$ cat src/rtl/multiplier_if.sv
// Operand/result handshake bundle for the shift-and-add multiply-accumulate unit.
// Signal names are given from the unit's side: _i flows into it, _o flows out of it.
interface multiplier_if #(
  parameter int unsigned NBITS = 8
);
  logic               wr_valid_i;
  logic [NBITS-1:0]   wr_multiplicand_i;
  logic [NBITS-1:0]   wr_multiplier_i;
  logic [NBITS-1:0]   wr_addend_i;
  logic               wr_ready_o;
  logic               rd_valid_o;
  logic [2*NBITS-1:0] rd_product_o;
  logic               rd_ready_i;

  // The multiply unit itself.
  modport slave (
    input  wr_valid_i, wr_multiplicand_i, wr_multiplier_i, wr_addend_i, rd_ready_i,
    output wr_ready_o, rd_valid_o, rd_product_o
  );

  // Producer of operands and consumer of results.
  modport master (
    output wr_valid_i, wr_multiplicand_i, wr_multiplier_i, wr_addend_i, rd_ready_i,
    input  wr_ready_o, rd_valid_o, rd_product_o
  );
endinterface

$ cat src/rtl/multiplier.sv
// Sequential shift-and-add multiply-accumulate: P = A*B + C, one multiplier bit per clock.
// Optional MULTIPLIER_EARLY_EXIT_EN ends the iteration as soon as the remaining multiplier is zero.
module multiplier #(
  parameter int unsigned NBITS = 8
) (
  input  logic         clk_i,
  input  logic         rst_i,
  multiplier_if.slave  bus
);

  localparam int unsigned PW = 2 * NBITS;
  localparam int unsigned CW = $clog2(NBITS + 1);

  typedef enum logic [1:0] {
    S_IDLE = 2'd0,
    S_CALC = 2'd1,
    S_SEND = 2'd2
  } state_e;

  state_e          state_q, state_d;
  logic [PW-1:0]   mcand_q, mcand_d;
  logic [NBITS-1:0] mult_q, mult_d;
  logic [PW-1:0]   acc_q, acc_d;
  logic [CW-1:0]   cnt_q, cnt_d;
  logic            wr_ready_q, wr_ready_d;
  logic            rd_valid_q, rd_valid_d;
  logic [PW-1:0]   rd_product_q, rd_product_d;
  logic            calc_done_c;

  // Iteration finishes when all bits are consumed (or, with early exit, nothing is left to add).
`ifdef MULTIPLIER_EARLY_EXIT_EN
  assign calc_done_c = (cnt_q == '0) || (mult_q == '0);
`else
  assign calc_done_c = (cnt_q == '0);
`endif

  always_ff @(posedge clk_i or posedge rst_i) begin
    if (rst_i) begin
      state_q      <= S_IDLE;
      mcand_q      <= '0;
      mult_q       <= '0;
      acc_q        <= '0;
      cnt_q        <= '0;
      wr_ready_q   <= 1'b1;
      rd_valid_q   <= 1'b0;
      rd_product_q <= '0;
    end else begin
      state_q      <= state_d;
      mcand_q      <= mcand_d;
      mult_q       <= mult_d;
      acc_q        <= acc_d;
      cnt_q        <= cnt_d;
      wr_ready_q   <= wr_ready_d;
      rd_valid_q   <= rd_valid_d;
      rd_product_q <= rd_product_d;
    end
  end

  always_comb begin
    state_d      = state_q;
    mcand_d      = mcand_q;
    mult_d       = mult_q;
    acc_d        = acc_q;
    cnt_d        = cnt_q;
    wr_ready_d   = wr_ready_q;
    rd_valid_d   = rd_valid_q;
    rd_product_d = rd_product_q;

    case (state_q)
      S_IDLE: begin
        wr_ready_d = 1'b1;
        rd_valid_d = 1'b0;
        // Operands are captured only here; upstream may change them afterwards.
        if (bus.wr_valid_i && wr_ready_q) begin
          mcand_d    = PW'(bus.wr_multiplicand_i);
          mult_d     = bus.wr_multiplier_i;
          acc_d      = PW'(bus.wr_addend_i);
          cnt_d      = CW'(NBITS);
          wr_ready_d = 1'b0;
          state_d    = S_CALC;
        end
      end

      S_CALC: begin
        if (calc_done_c) begin
          rd_product_d = acc_q;
          rd_valid_d   = 1'b1;
          state_d      = S_SEND;
        end else begin
          if (mult_q[0]) begin
            acc_d = acc_q + mcand_q;
          end
          mcand_d = mcand_q << 1;
          mult_d  = mult_q >> 1;
          cnt_d   = cnt_q - CW'(1);
        end
      end

      S_SEND: begin
        if (bus.rd_ready_i) begin
          rd_valid_d = 1'b0;
          wr_ready_d = 1'b1;
          state_d    = S_IDLE;
        end
      end

      default: begin
        wr_ready_d = 1'b1;
        rd_valid_d = 1'b0;
        state_d    = S_IDLE;
      end
    endcase
  end

  assign bus.wr_ready_o   = wr_ready_q;
  assign bus.rd_valid_o   = rd_valid_q;
  assign bus.rd_product_o = rd_product_q;

endmodule

$ cat src/flat_wrapper.sv
// flat-port wrapper written by rule: the top's interface ports become plain ports
module multiplier_flat 
#(
  parameter int unsigned NBITS = 8
)
  (clk_i, rst_i, bus_wr_valid_i, bus_wr_multiplicand_i, bus_wr_multiplier_i, bus_wr_addend_i, bus_rd_ready_i, bus_wr_ready_o, bus_rd_valid_o, bus_rd_product_o);
  multiplier_if #(.NBITS(NBITS)) bus_i ();
  input  logic clk_i;
  input  logic rst_i;
  input wire logic [$bits(bus_i.wr_valid_i)-1:0] bus_wr_valid_i;
  input wire logic [$bits(bus_i.wr_multiplicand_i)-1:0] bus_wr_multiplicand_i;
  input wire logic [$bits(bus_i.wr_multiplier_i)-1:0] bus_wr_multiplier_i;
  input wire logic [$bits(bus_i.wr_addend_i)-1:0] bus_wr_addend_i;
  input wire logic [$bits(bus_i.rd_ready_i)-1:0] bus_rd_ready_i;
  output wire logic [$bits(bus_i.wr_ready_o)-1:0] bus_wr_ready_o;
  output wire logic [$bits(bus_i.rd_valid_o)-1:0] bus_rd_valid_o;
  output wire logic [$bits(bus_i.rd_product_o)-1:0] bus_rd_product_o;
  assign bus_i.wr_valid_i = bus_wr_valid_i;
  assign bus_i.wr_multiplicand_i = bus_wr_multiplicand_i;
  assign bus_i.wr_multiplier_i = bus_wr_multiplier_i;
  assign bus_i.wr_addend_i = bus_wr_addend_i;
  assign bus_i.rd_ready_i = bus_rd_ready_i;
  assign bus_wr_ready_o = bus_i.wr_ready_o;
  assign bus_rd_valid_o = bus_i.rd_valid_o;
  assign bus_rd_product_o = bus_i.rd_product_o;
  multiplier #(.NBITS(NBITS)) u_core (.clk_i(clk_i), .rst_i(rst_i), .bus(bus_i));
endmodule
$ cat config.mk
export PLATFORM = asap7
export DESIGN_NAME = multiplier_flat
export DESIGN_NICKNAME = d
export VERILOG_FILES = /design/src/rtl/multiplier_if.sv /design/src/rtl/multiplier.sv /design/src/flat_wrapper.sv
export SDC_FILE = /design/constraint.sdc
export NUM_CORES = 1
export LEC_CHECK = 0
export ABC_AREA = 1
export BUFFER_PORTS_ARGS = -buffer_cell BUFx2_ASAP7_75t_R
export CAP_MARGIN = 10
export CORE_MARGIN = 1.5
export CORE_UTILIZATION = 45
export CORNER = TC
export DETAILED_ROUTE_END_ITERATION = 8
export PLACE_DENSITY = 0.65
export SYNTH_ARGS = -nofsm -noshare
export SYNTH_HDL_FRONTEND = slang
export SYNTH_SLANG_ARGS = --single-unit
export TNS_END_PERCENT = 1
$ cat constraint.sdc
# times in ps, capacitances in fF
create_clock -name clk_i -period 630 [get_ports clk_i]
set_clock_uncertainty 5 [all_clocks]
set_input_delay 0 -clock clk_i [delete_from_list [all_inputs] [get_ports clk_i]]
set_output_delay 0 -clock clk_i [all_outputs]
set_load 2 [all_outputs]
# Word-level counts from Yosys, hierarchy flattened
# Index checks and enable logic that the tools add are counted.
word_totals:
  output_inout_bits: 18
  elab_cells: 51
  ff_bits: 64
op_classes:
  reduce_logical: 10
  eq_ne: 7
  add_sub_neg: 2
  mux: 23
  bitwise_logic: 1
op_table:
  columns: ["operator", "n"]
  rows:
  - ["$mux W16", 5]
  - ["$pmux W16 S2", 2]
  - ["$add A16 B16 Y16", 1]
  - ["$mux W8", 2]
  - ["$pmux W8 S2", 1]
  - ["$mux W4", 2]
  - ["$pmux W4 S2", 1]
  - ["$mux W2", 3]
  - ["$ne A2 B1 Y1 const B", 3]
  - ["$pmux W2 S3", 1]
  - ["$reduce_and A2 Y1", 3]
  - ["$reduce_and A3 Y1", 2]
  - ["$logic_not A4 Y1", 1]
  - ["$mux W1", 4]
  - ["$ne A2 B2 Y1 const B", 2]
  - ["$reduce_and A4 Y1", 1]
  - ["$sub A4 B1 Y4 const B", 1]
  - ["$pmux W1 S3", 1]
  - ["$eq A2 B1 Y1 const B", 1]
  - ["$eq A2 B2 Y1 const B", 1]
  - ["$logic_not A2 Y1", 1]
  - ["$pmux W1 S2", 1]
  - ["$reduce_bool A2 Y1", 1]
  - ["$logic_and A1 B1 Y1", 1]
  - ["$not A1 Y1", 1]

# Depth between registers and ports, before layout
# Gate-level depths: netlist of run 1.
logic_depth:
  word_depth: 4
  depth_mapped: 10
  depth_no_buf: 9

# Least setup slack after synthesis of run 1
# OpenSTA, ideal clock, no wires.
synth_path:
  kind: "register to register"
  startpoint: "register u_core.cnt_q[0]"
  endpoint: "register u_core.acc_q[5]"
  required_time_ps: 601.6
  t_arrival_ps: 281.0
  path_slack_ps: 320.7
  n_path_buf: 2
  setup_time_ps: 23.4
  stages_incl_launch_ff: 11
  cell_sequence: "DFFASRHQNx1 -> NAND2x2 -> NOR2x2 -> NAND2x2 -> NAND2x2 -> NAND2x2 -> OA21x2 -> BUFx6f -> BUFx6f -> NOR2x1 -> AOI21x1"
synth_between:
  elab_chain_len: 3
synth_lines:
  columns: ["item", "line", "rtl"]
  rows:
  - ["from (decl)", "multiplier.sv:24", "logic [CW-1:0] cnt_q, cnt_d;"]
  - ["from (signal assigned)", "multiplier.sv:52", "cnt_q <= cnt_d;"]
  - ["$logic_not A4 Y1", "multiplier.sv:34", "assign calc_done_c = (cnt_q == '0);"]
  - ["$ne A2 B2 Y1 (no source line)", null, null]
  - ["$reduce_and A4 Y1 (no source line)", null, null]
  - ["to (signal assigned)", "multiplier.sv:42", "acc_q <= '0;"]
  - ["to (signal assigned)", "multiplier.sv:51", "acc_q <= acc_d;"]
  - ["to (decl)", "multiplier.sv:23", "logic [PW-1:0] acc_q, acc_d;"]
# No other way between the ends.
# A chain may end at the register's enable or synchronous reset.

# Worst setup path in the final report of run 1
layout_path:
  startpoint: "register u_core.state_q[1]"
  endpoint: "register u_core.acc_q[3]"
layout_between:
  elab_chain_len: 3
  elab_cells_between_ends: 8
layout_lines:
  columns: ["item", "line", "rtl"]
  rows:
  - ["from (decl)", "multiplier.sv:20", "state_e state_q, state_d;"]
  - ["from (signal assigned)", "multiplier.sv:48", "state_q <= state_d;"]
  - ["$eq A2 B1 Y1 or $logic_not A2 Y1 (tied branches)", "multiplier.sv:69", "case (state_q)"]
  - ["$ne A2 B1 Y1 (no source line), or another cell as far along", null, null]
  - ["$reduce_and A4 Y1 (no source line)", null, null]
# Several ways; a longest one is shown, not always the timed one.

==> results of run 1 <==
==> per-layer routing <==
metal	part of all wire, %	vias to the layer above	GRT usage [%]	wire, um
M7	0	-	0	0
M1	-	1748	-	-
M3	47	165	12.72	513
M6	0	0	0	0
M5	3.1	0	1.845	34
M2	43	2259	14.73	465
M4	7.0	27	2.372	76
==> layout by cell type (no fill, tap or decap), drive strengths merged, types with 2 or more instances in the layout <==
master,n
AND2,9
AND3,6
AO21,52
AO22,6
AO32,2
AOI21,20
AOI211,5
BUF,134
DFFASRHQN,64
INV,72
NAND2,50
NOR2,76
OA21,8
OAI21,44
OAI22,4
TIEHI,64
XNOR2,6
XOR2,16
==> power by group <==
part	internal (mW)	total (mW)	switching [mW]	leakage (nW)
logic	0.248	0.577	0.329	36.5
clock network	0.0397	0.0815	0.0418	1.83
registers	0.193	0.260	0.0672	10.5
==> worst paths after layout <==
kind	startpoint	end	slack [ps]	cells past startpoint
max	u_core.state_q[1]	u_core.acc_q[3]	190	9
max reg2reg	u_core.state_q[1]	u_core.acc_q[3]	190	9
min reg2reg	u_core.mcand_q[15]	u_core.mcand_q[15]	57	1
min in group clk_i	bus_wr_multiplicand_i[5]	u_core.mcand_q[5]	3	6
max in group asynchronous	rst_i	u_core.acc_q[3]	498	5
min	rst_i	u_core.mult_q[2]	3	4
==> sequential cells by signal, summed over array words and instances, names as in the netlist <==
name                     count
u_core.bus.rd_product_o     16
u_core.bus.wr_ready_o        1
u_core.mult_q                8
u_core.bus.rd_valid_o        1
u_core.mcand_q              16
u_core.cnt_q                 4
u_core.acc_q                16
u_core.state_q               2
==> cells by family (layout without fill, tap and decap cells) <==
| family | after synthesis | count (layout) | share of synthesized area [%] |
|---|---|---|---|
| AOI/OAI and AO/OA | 141 | 141 | 25.10 |
| xor gates and xnor gates | 22 | 22 | 5.785 |
| adders and majority gates | 1 | 1 | 0.3347 |
| buffers and inverters | 89 | 206 | 7.626 |
| DFF | 64 | 64 | 39.78 |
| other | 1 | 64 | 0.07172 |
| and+or+nand+nor | 143 | 143 | 21.30 |
==> what timing repair did <==
action                                 4_1_cts  5_1_grt
setup endpoints to repair                    0        0
endpoints found under the hold margin       65       12
hold buffers                                60       12
==> area by class of cell <==
| class | count | area [um2] | share of cell area, % |
|---|---|---|---|
| clock buffers | 14 | 1.414 | 1.885 |
| inverters | 70 | 3.120 | 4.159 |
| repair buffers | 120 | 8.792 | 11.72 |
| flip-flops and latches | 64 | 24.26 | 32.34 |
| well taps | 84 | 2.449 | 3.265 |
| tie cells | 64 | 2.799 | 3.731 |
| multi-input cells | 307 | 32.03 | 42.69 |
| clock inverters | 2 | 0.1604 | 0.2138 |
==> metrics by stage <==
| stage | hold slack, ps | instances | utilization, % | area (um2) | setup WS, ps |
|---|---|---|---|---|---|
| 6_report | 2.720 | 725 | 56.99 | 75.03 | 189.5 |
| 5_1_grt | 0.2761 | 725 | 56.99 | 75.03 | 174.2 |
| 4_1_cts | 0.4719 | 713 | 56.32 | 74.15 | 195.4 |
| 3_5_place_dp | 22.59 | 637 | 51.81 | 68.21 | 211.8 |
| 3_3_place_gp | 22.22 | 637 | 51.81 | 68.21 | 220.8 |
| 2_1_floorplan | 3.301 | 524 | - | 63.74 | 320.7 |
==> worst max-delay path: cells and delay by family (launching register included) <==
| kind | cells | cell delay (ps) |
|---|---|---|
| buffers and inverters | 3 | 85 |
| and+or+nand+nor | 3 | 142 |
| AOI/OAI and AO/OA | 3 | 87 |
| DFF | 1 | 87 |
==> results.sh, run 1 <==
export IMPL_run_status="finished clean"
export IMPL_p_leak_nw=48.88
export IMPL_placementRows=42
export IMPL_drt_wl_total_um=1089
export IMPL_maxSlewHeadroom_pct=43.15
export IMPL_period_minus_slack_ps=440.5
export IMPL_worst_setup_path_end_kind="register"
export IMPL_grt_start_max_net_pins=40
export IMPL_ys_seq_elements=64
export IMPL_setup_tns_ps=0
export IMPL_synth_cells=461
export IMPL_grt_pass1_wl_um=1798
export IMPL_die_area_um2=214.4
export IMPL_hp_class="input port to asynchronous set/reset pin"
export IMPL_ir_worst_vdd_uv=3899
export IMPL_synth_top_area_share_pct=39.78
export IMPL_synthTopCellsByCount="74 x NOR2x1, 68 x INVx1, 64 x DFFASRHQNx1, 52 x AO21x1, 45 x NAND2x1"
export IMPL_crit_fanout=25
export IMPL_fin_nets=665
export IMPL_root_buffer="BUFx4"
export IMPL_rsz0062_at_grt="false"
export IMPL_initial_core_util_pct=46.32
export IMPL_cts_sinks=64
export IMPL_cpPeakStageDelay_ps=87
export IMPL_area_delta_synth_final_pct=23.02
export IMPL_hold_viol=0
export IMPL_slowest_stage="DFFASRHQNx1"
export IMPL_synth_most_common_cell="NOR2x1"
export IMPL_power_density_nw_per_um2=12240
export IMPL_hpwl_um=843.4
export IMPL_cts_made_buffers=9
export IMPL_yosysSeqAreaShare_pct=39.78
export IMPL_htreeDepth=3
export IMPL_ant_nets=0
export IMPL_cts_tree="done"
export IMPL_dieWidth_um=14.64
export IMPL_syn_area_per_cell_um2=0.1323
export IMPL_worst_slew_pin_slew_ps=181.9
export IMPL_dr_pass1_iters=3
export IMPL_io_pins=46
export IMPL_path_cells="INVx2, NOR2x2, NAND2x2, NAND2x2, OA21x2, INVx3, AOI21x1, BUFx2, AOI21x1"
export IMPL_postCtsSetupBuffers=0
export IMPL_num_vias=4199
export IMPL_synth_area_um2=60.99
export IMPL_numPortBuffers=45
export IMPL_cts_reportedPaths_clkPinSlew_ps=21
export IMPL_yosysWarnings=1
export IMPL_finalPower_mw=0.9187
export IMPL_synth_cell_types=27
export IMPL_netlist_top_cells_area="DFFASRHQNx1 40%, NOR2x1 11%, OAI21x1 8.4%"
export IMPL_antennaDiodeCount=0
export IMPL_period_share_pct=69.92
export IMPL_required_ps=668
export IMPL_worst_setup_path_start_kind="register"
export IMPL_clk_latency_ps=63
export IMPL_grt_total_usage_pct=6.475
export IMPL_grt_pass1_vias=4003
export IMPL_critPathKind="register to register"
export IMPL_core_um2=131.7
export IMPL_yosys_area_top_type="DFFASRHQNx1"
export IMPL_max_freq_mhz=2270
export IMPL_synth_top_flop_cell="DFFASRHQNx1"
export IMPL_arrival_ps=479
export IMPL_chipHeight_um=14.64
export IMPL_drt_iter0_markers=71
export IMPL_vias_per_cell=5.792
export IMPL_drv_cap=0
export IMPL_fillerInstances=692
export IMPL_drc_errors=0
export IMPL_wl_per_cell_um=1.502
export IMPL_finalSetupViolations=0
export IMPL_cts_resized=0
export IMPL_layout_drive_gt1_share_pct=28.86
export IMPL_routabilityCongestion=0.5557
export IMPL_clock_path_buffers=2
export IMPL_final_max_slew_viol_count=0
export IMPL_grt_overflow=0
export IMPL_synthArstFlopShare_pct=100.0
(Power assumes the default switching activity.)
==> inputs of run 2 (changes only) <==
clock period = 460 ps   (was 630 ps; I/O delays follow)
==> results.sh, run 2 (synthesis gave the netlist of run 1 again) <==
export IMPL_setup_slack_ps=82.57
export IMPL_cts_made_buffers=9
export IMPL_seq_area_um2=24.26
export IMPL_drt_wl_total_um=1112
export IMPL_hold_viol=0
export IMPL_worst_slew_pin_slew_ps=167.3
export IMPL_maxSlewHeadroom_pct=47.73
export IMPL_setup_tns_ps=0
export IMPL_grt_overflow=0
export IMPL_area_delta_synth_final_pct=23.12
export IMPL_clock_path_buffers=2
export IMPL_dr_pass1_iters=4
export IMPL_final_common_cell="BUFx2"
export IMPL_ir_worst_vdd_uv=5185
export IMPL_ant_nets=0
export IMPL_period_share_pct=82.05
export IMPL_numPortBuffers=45
export IMPL_rsz0062_at_grt="false"
export IMPL_die_area_um2=214.4
export IMPL_drc_errors=0
export IMPL_multi_input_area_um2=32.03
export IMPL_cts_sinks=64
export IMPL_final_max_slew_viol_count=0
export IMPL_critPathKind="register to register"
export IMPL_cts_reportedPaths_clkPinSlew_ps=22
export IMPL_wl_per_cell_um=1.542
export IMPL_worst_setup_path_start_kind="register"
export IMPL_placementRows=42
export IMPL_cts_hold_buf=65
export IMPL_layout_common_cells="114 x BUFx2, 74 x NOR2x1, 67 x INVx1"
export IMPL_period_minus_slack_ps=377.4
export IMPL_vias_per_cell=5.940
export IMPL_fillerInstances=706
export IMPL_initial_core_util_pct=46.32
export IMPL_root_buffer="BUFx4"
export IMPL_cts_tree="done"
export IMPL_dieWidth_um=14.64
export IMPL_core_um2=131.7
export IMPL_cts_resized=0
export IMPL_grt_pass1_vias=4117
export IMPL_fin_nets=662
export IMPL_hp_class="input port to asynchronous set/reset pin"
export IMPL_num_vias=4283
export IMPL_chipHeight_um=14.64
export IMPL_grt_total_usage_pct=6.735
export IMPL_clk_latency_ps=63
export IMPL_run_status="finished clean"
export IMPL_fin_area_um2=75.09
export IMPL_p_leak_nw=49.28
export IMPL_required_ps=498
export IMPL_worst_setup_path_end_kind="register"
export IMPL_slowest_stage="DFFASRHQNx1"
export IMPL_routabilityCongestion=0.5460
export IMPL_place_area_um2=68.29
export IMPL_power_density_nw_per_um2=17110
export IMPL_path_cells="INVx2, NOR2x2, NAND2x2, NAND2x2, OA21x2, INVx3, AOI21x1, BUFx2, AOI21x1"
export IMPL_antennaDiodeCount=0
export IMPL_postCtsSetupBuffers=0
export IMPL_max_freq_mhz=2650
export IMPL_cpPeakStageDelay_ps=88
export IMPL_finalPower_mw=1.285
export IMPL_finalSetupViolations=0
export IMPL_arrival_ps=416
export IMPL_post_place_ws_ps=103.3
export IMPL_drt_iter0_markers=75
export IMPL_htreeDepth=3
export IMPL_hpwl_um=836.6
export IMPL_crit_fanout=18
export IMPL_layout_drive_gt1_share_pct=28.41
export IMPL_drv_cap=0
export IMPL_grt_start_max_net_pins=38
export IMPL_io_pins=46
export IMPL_grt_pass1_wl_um=1875
==> run 2: cell count changes in the layout (fill, tap and decap cells not counted), sizes merged <==
| cell | delta |
|---|---|
| BUF | -3 |
| INV | -1 |
==> run 2: final timing paths <==
path | depth (start not counted) | slack (ps) | to | start
setup / recovery | 9 | 83 | u_core.acc_q[3] | u_core.state_q[1]
hold / removal | 4 | 0.9 | u_core.mcand_q[12] | rst_i
setup reg to reg | 9 | 83 | u_core.acc_q[3] | u_core.state_q[1]
hold reg to reg | 1 | 56 | u_core.mcand_q[15] | u_core.mcand_q[15]
max in group asynchronous | 5 | 334 | u_core.acc_q[3] | rst_i
min in group clk_i | 5 | 2 | u_core.mult_q[1] | bus_wr_multiplier_i[1]
==> run 2: layer usage <==
layer,routed length [um],vias to the layer above,global-route usage (%)
M1,-,1741,-
M2,470,2349,15.66
M3,533,159,13.03
M4,71,34,1.946
M5,36,0,2.364
M6,0,0,0
M7,0,-,0
==> run 2: layout make-up <==
| cell class | count | share of cell area (%) |
|---|---|---|
| Tie cell | 64 | 3.728 |
| Sequential cell | 64 | 32.31 |
| Inverter | 70 | 4.155 |
| Clock buffer | 14 | 2.330 |
| Clock inverter | 1 | 0.1165 |
| Timing Repair Buffer | 117 | 11.44 |
| Tap cell | 84 | 3.262 |
| Multi-Input combinational cell | 307 | 42.66 |
==> run 2: power by group <==
part / total [mW] / switching [mW] / internal (mW)
logic: 0.800 / 0.455 / 0.345
clock network: 0.128 / 0.0573 / 0.0707
registers: 0.357 / 0.0921 / 0.265
total: 1.28 / 0.604 / 0.680
==> run 2: critical path: cells and delay by family (launching register included) <==
kind / cells / cell delay (ps)
compound gates: 3 / 70
buf+inv: 3 / 83
flops: 1 / 88
simple gates: 3 / 103
==> run 2: through the flow <==
| step | hold slack, ps | std cells | util, % |
|---|---|---|---|
| 4_1_cts | 0.1825 | 718 | 56.87 |
| 3_3_place_gp | 22.19 | 638 | 51.87 |
| 6_report | 0.9361 | 721 | 57.03 |
| 3_5_place_dp | 22.23 | 638 | 51.87 |
| 2_1_floorplan | 3.301 | 524 | - |
| 5_1_grt | 0.03873 | 721 | 57.03 |
==> inputs of run 3 (changes only) <==
clock period = 390 ps   (was 460 ps; I/O delays follow)
==> results.sh, run 3 (synthesis gave the netlist of run 1 again) <==
export IMPL_power_density_nw_per_um2=20060
export IMPL_num_vias=4231
export IMPL_arrival_ps=401
export IMPL_grt_start_max_net_pins=44
export IMPL_ir_worst_vdd_uv=6705
export IMPL_core_um2=131.7
export IMPL_post_place_ws_ps=57.39
export IMPL_worst_slew_pin_slew_ps=200.3
export IMPL_cts_resized=0
export IMPL_final_common_cell="BUFx2"
export IMPL_routabilityCongestion=0.5356
export IMPL_drt_wl_total_um=1111
export IMPL_numPortBuffers=45
export IMPL_finalPower_mw=1.503
export IMPL_fin_util_pct=56.92
export IMPL_hold_slack_ps=3.707
export IMPL_htreeDepth=3
export IMPL_r2r_end="u_core.acc_q[6]"
export IMPL_die_area_um2=214.4
export IMPL_final_max_slew_viol_count=0
export IMPL_period_share_pct=89.97
export IMPL_switchingPower_mw=0.7107
export IMPL_pwr_share_seq_pct=28.0
export IMPL_rsz0062_at_grt="false"
export IMPL_run_status="finished clean"
export IMPL_r2r_start="u_core.state_q[1]"
export IMPL_vias_per_cell=5.885
export IMPL_fin_nets=660
export IMPL_grt_busiest_layer="M2"
export IMPL_p_leak_nw=49.03
export IMPL_area_delta_synth_final_pct=22.88
export IMPL_worst_setup_path_end_kind="register"
export IMPL_maxSlewHeadroom_pct=37.39
export IMPL_cts_sinks=64
export IMPL_setup_slack_ps=39.11
export IMPL_antennaDiodeCount=0
export IMPL_cts_reportedPaths_clkPinSlew_ps=22
export IMPL_grt_total_usage_pct=6.758
export IMPL_hold_viol=0
export IMPL_crit_fanout=15
export IMPL_swShare_pct=47.27
export IMPL_chipHeight_um=14.64
export IMPL_clock_path_buffers=2
export IMPL_layout_drive_gt1_share_pct=28.19
export IMPL_reg2reg_depth=9
export IMPL_ant_nets=0
export IMPL_worst_setup_path_start_kind="register"
export IMPL_p_clk_share_pct=9.5
export IMPL_dieWidth_um=14.64
export IMPL_period_minus_slack_ps=350.9
export IMPL_grt_pass1_wl_um=1870
export IMPL_hp_class="input port to register"
export IMPL_dr_pass1_iters=4
export IMPL_clk_latency_ps=62
export IMPL_grt_use_m4_pct=1.816
export IMPL_initial_core_util_pct=46.32
export IMPL_grt_util_m3_pct=13.40
export IMPL_io_pins=46
export IMPL_hpwl_um=840.6
export IMPL_grt_overflow=0
export IMPL_hp_start="bus_wr_multiplier_i[7]"
export IMPL_finalSetupViolations=0
export IMPL_root_buffer="BUFx4"
export IMPL_cts_made_buffers=9
export IMPL_drc_errors=0
export IMPL_critPathKind="register to register"
export IMPL_layout_common_cells="110 x BUFx2, 74 x NOR2x1, 67 x INVx1"
export IMPL_drv_cap=0
export IMPL_intPower_mw=0.7926
export IMPL_p_comb_share_pct=62.5
export IMPL_required_ps=441
export IMPL_r2r_slack_ps=39
export IMPL_max_freq_mhz=2850
export IMPL_wl_per_cell_um=1.545
export IMPL_grt_use_m2_pct=15.45
export IMPL_hold_depth=5
export IMPL_whs_endpoint="u_core.mult_q[7]"
export IMPL_cts_tree="done"
export IMPL_setup_tns_ps=0
export IMPL_grt_pass1_vias=4173
export IMPL_drt_iter0_markers=80
export IMPL_placementRows=42
[run 3: cell types whose count changed in the layout (fill, tap and decap cells not counted)]
| cell | change |
|---|---|
| BUFx6f | +1 |
| INVx4 | -1 |
| INVx3 | +2 |
| BUFx8 | +2 |
| BUFx10 | -2 |
| BUFx2 | -4 |
[run 3: area by class of cell]
| class | count | area (um2) |
|---|---|---|
| fillers | 721 | 56.72 |
| tie cells | 64 | 2.799 |
| inverters | 70 | 3.120 |
| multi-input cells | 307 | 32.03 |
| repair buffers | 115 | 8.515 |
| clock inverters | 2 | 0.1458 |
| flip-flops and latches | 64 | 24.26 |
| clock buffers | 13 | 1.618 |
| well taps | 84 | 2.449 |
[run 3: timing repair]
| item | CTS | global route |
|---|---|---|
| endpoints found under the hold margin | 69 | 6 |
| setup buffers | 0 | 0 |
| hold buffers | 59 | 6 |
[run 3: power groups by stage]
stage               logic [mW]  registers (mW)  clock network [mW]
floorplan                0.861           0.397                   0
global placement         0.909           0.423                   0
detailed placement       0.918           0.426                   0
CTS                      0.943           0.420               0.147
global route             0.995           0.429               0.153
finish                   0.940           0.420               0.144
[run 3: critical path: stages, from the launching register on]
cell and delay, ps:
DFFASRHQNx1 87, NAND2x1 30, AO21x1 35, NAND2x2 22
NAND2x2 17, OA21x2 52, INVx3 38, AOI21x1 19
BUFx2 22, AOI21x1 9
[run 3: worst max path at each step]
| stage | start | endpoint | slack [ps] | cells past startpoint |
|---|---|---|---|---|
| floorplan | u_core.cnt_q[0] | u_core.acc_q[5] | 81 | 10 |
| detailed placement | u_core.cnt_q[0] | u_core.acc_q[15] | 57 | 9 |
| global placement | u_core.cnt_q[0] | u_core.acc_q[13] | 62 | 9 |
| global route | u_core.cnt_q[0] | u_core.acc_q[3] | 25 | 10 |
| CTS | u_core.cnt_q[0] | u_core.acc_q[6] | 41 | 10 |
| finish | u_core.state_q[1] | u_core.acc_q[6] | 39 | 9 |
[run 3: metrics by stage]
step | instance area, um2 | std cells
after detailed placement | 68.44 | 639
after global routing | 74.94 | 719
after CTS | 74.50 | 713
after floorplan | 63.74 | 524
after global placement | 68.44 | 639
final | 74.94 | 719
[run 3: metal layers]
metal / part of all wire (%) / vias up / routed length (um)
M4: 6.0 / 33 / 67
M2: 42 / 2302 / 464
M3: 49 / 159 / 539
M6: 0 / 0 / 0
M1: - / 1737 / -
M7: 0 / - / 0
M5: 3.5 / 0 / 39
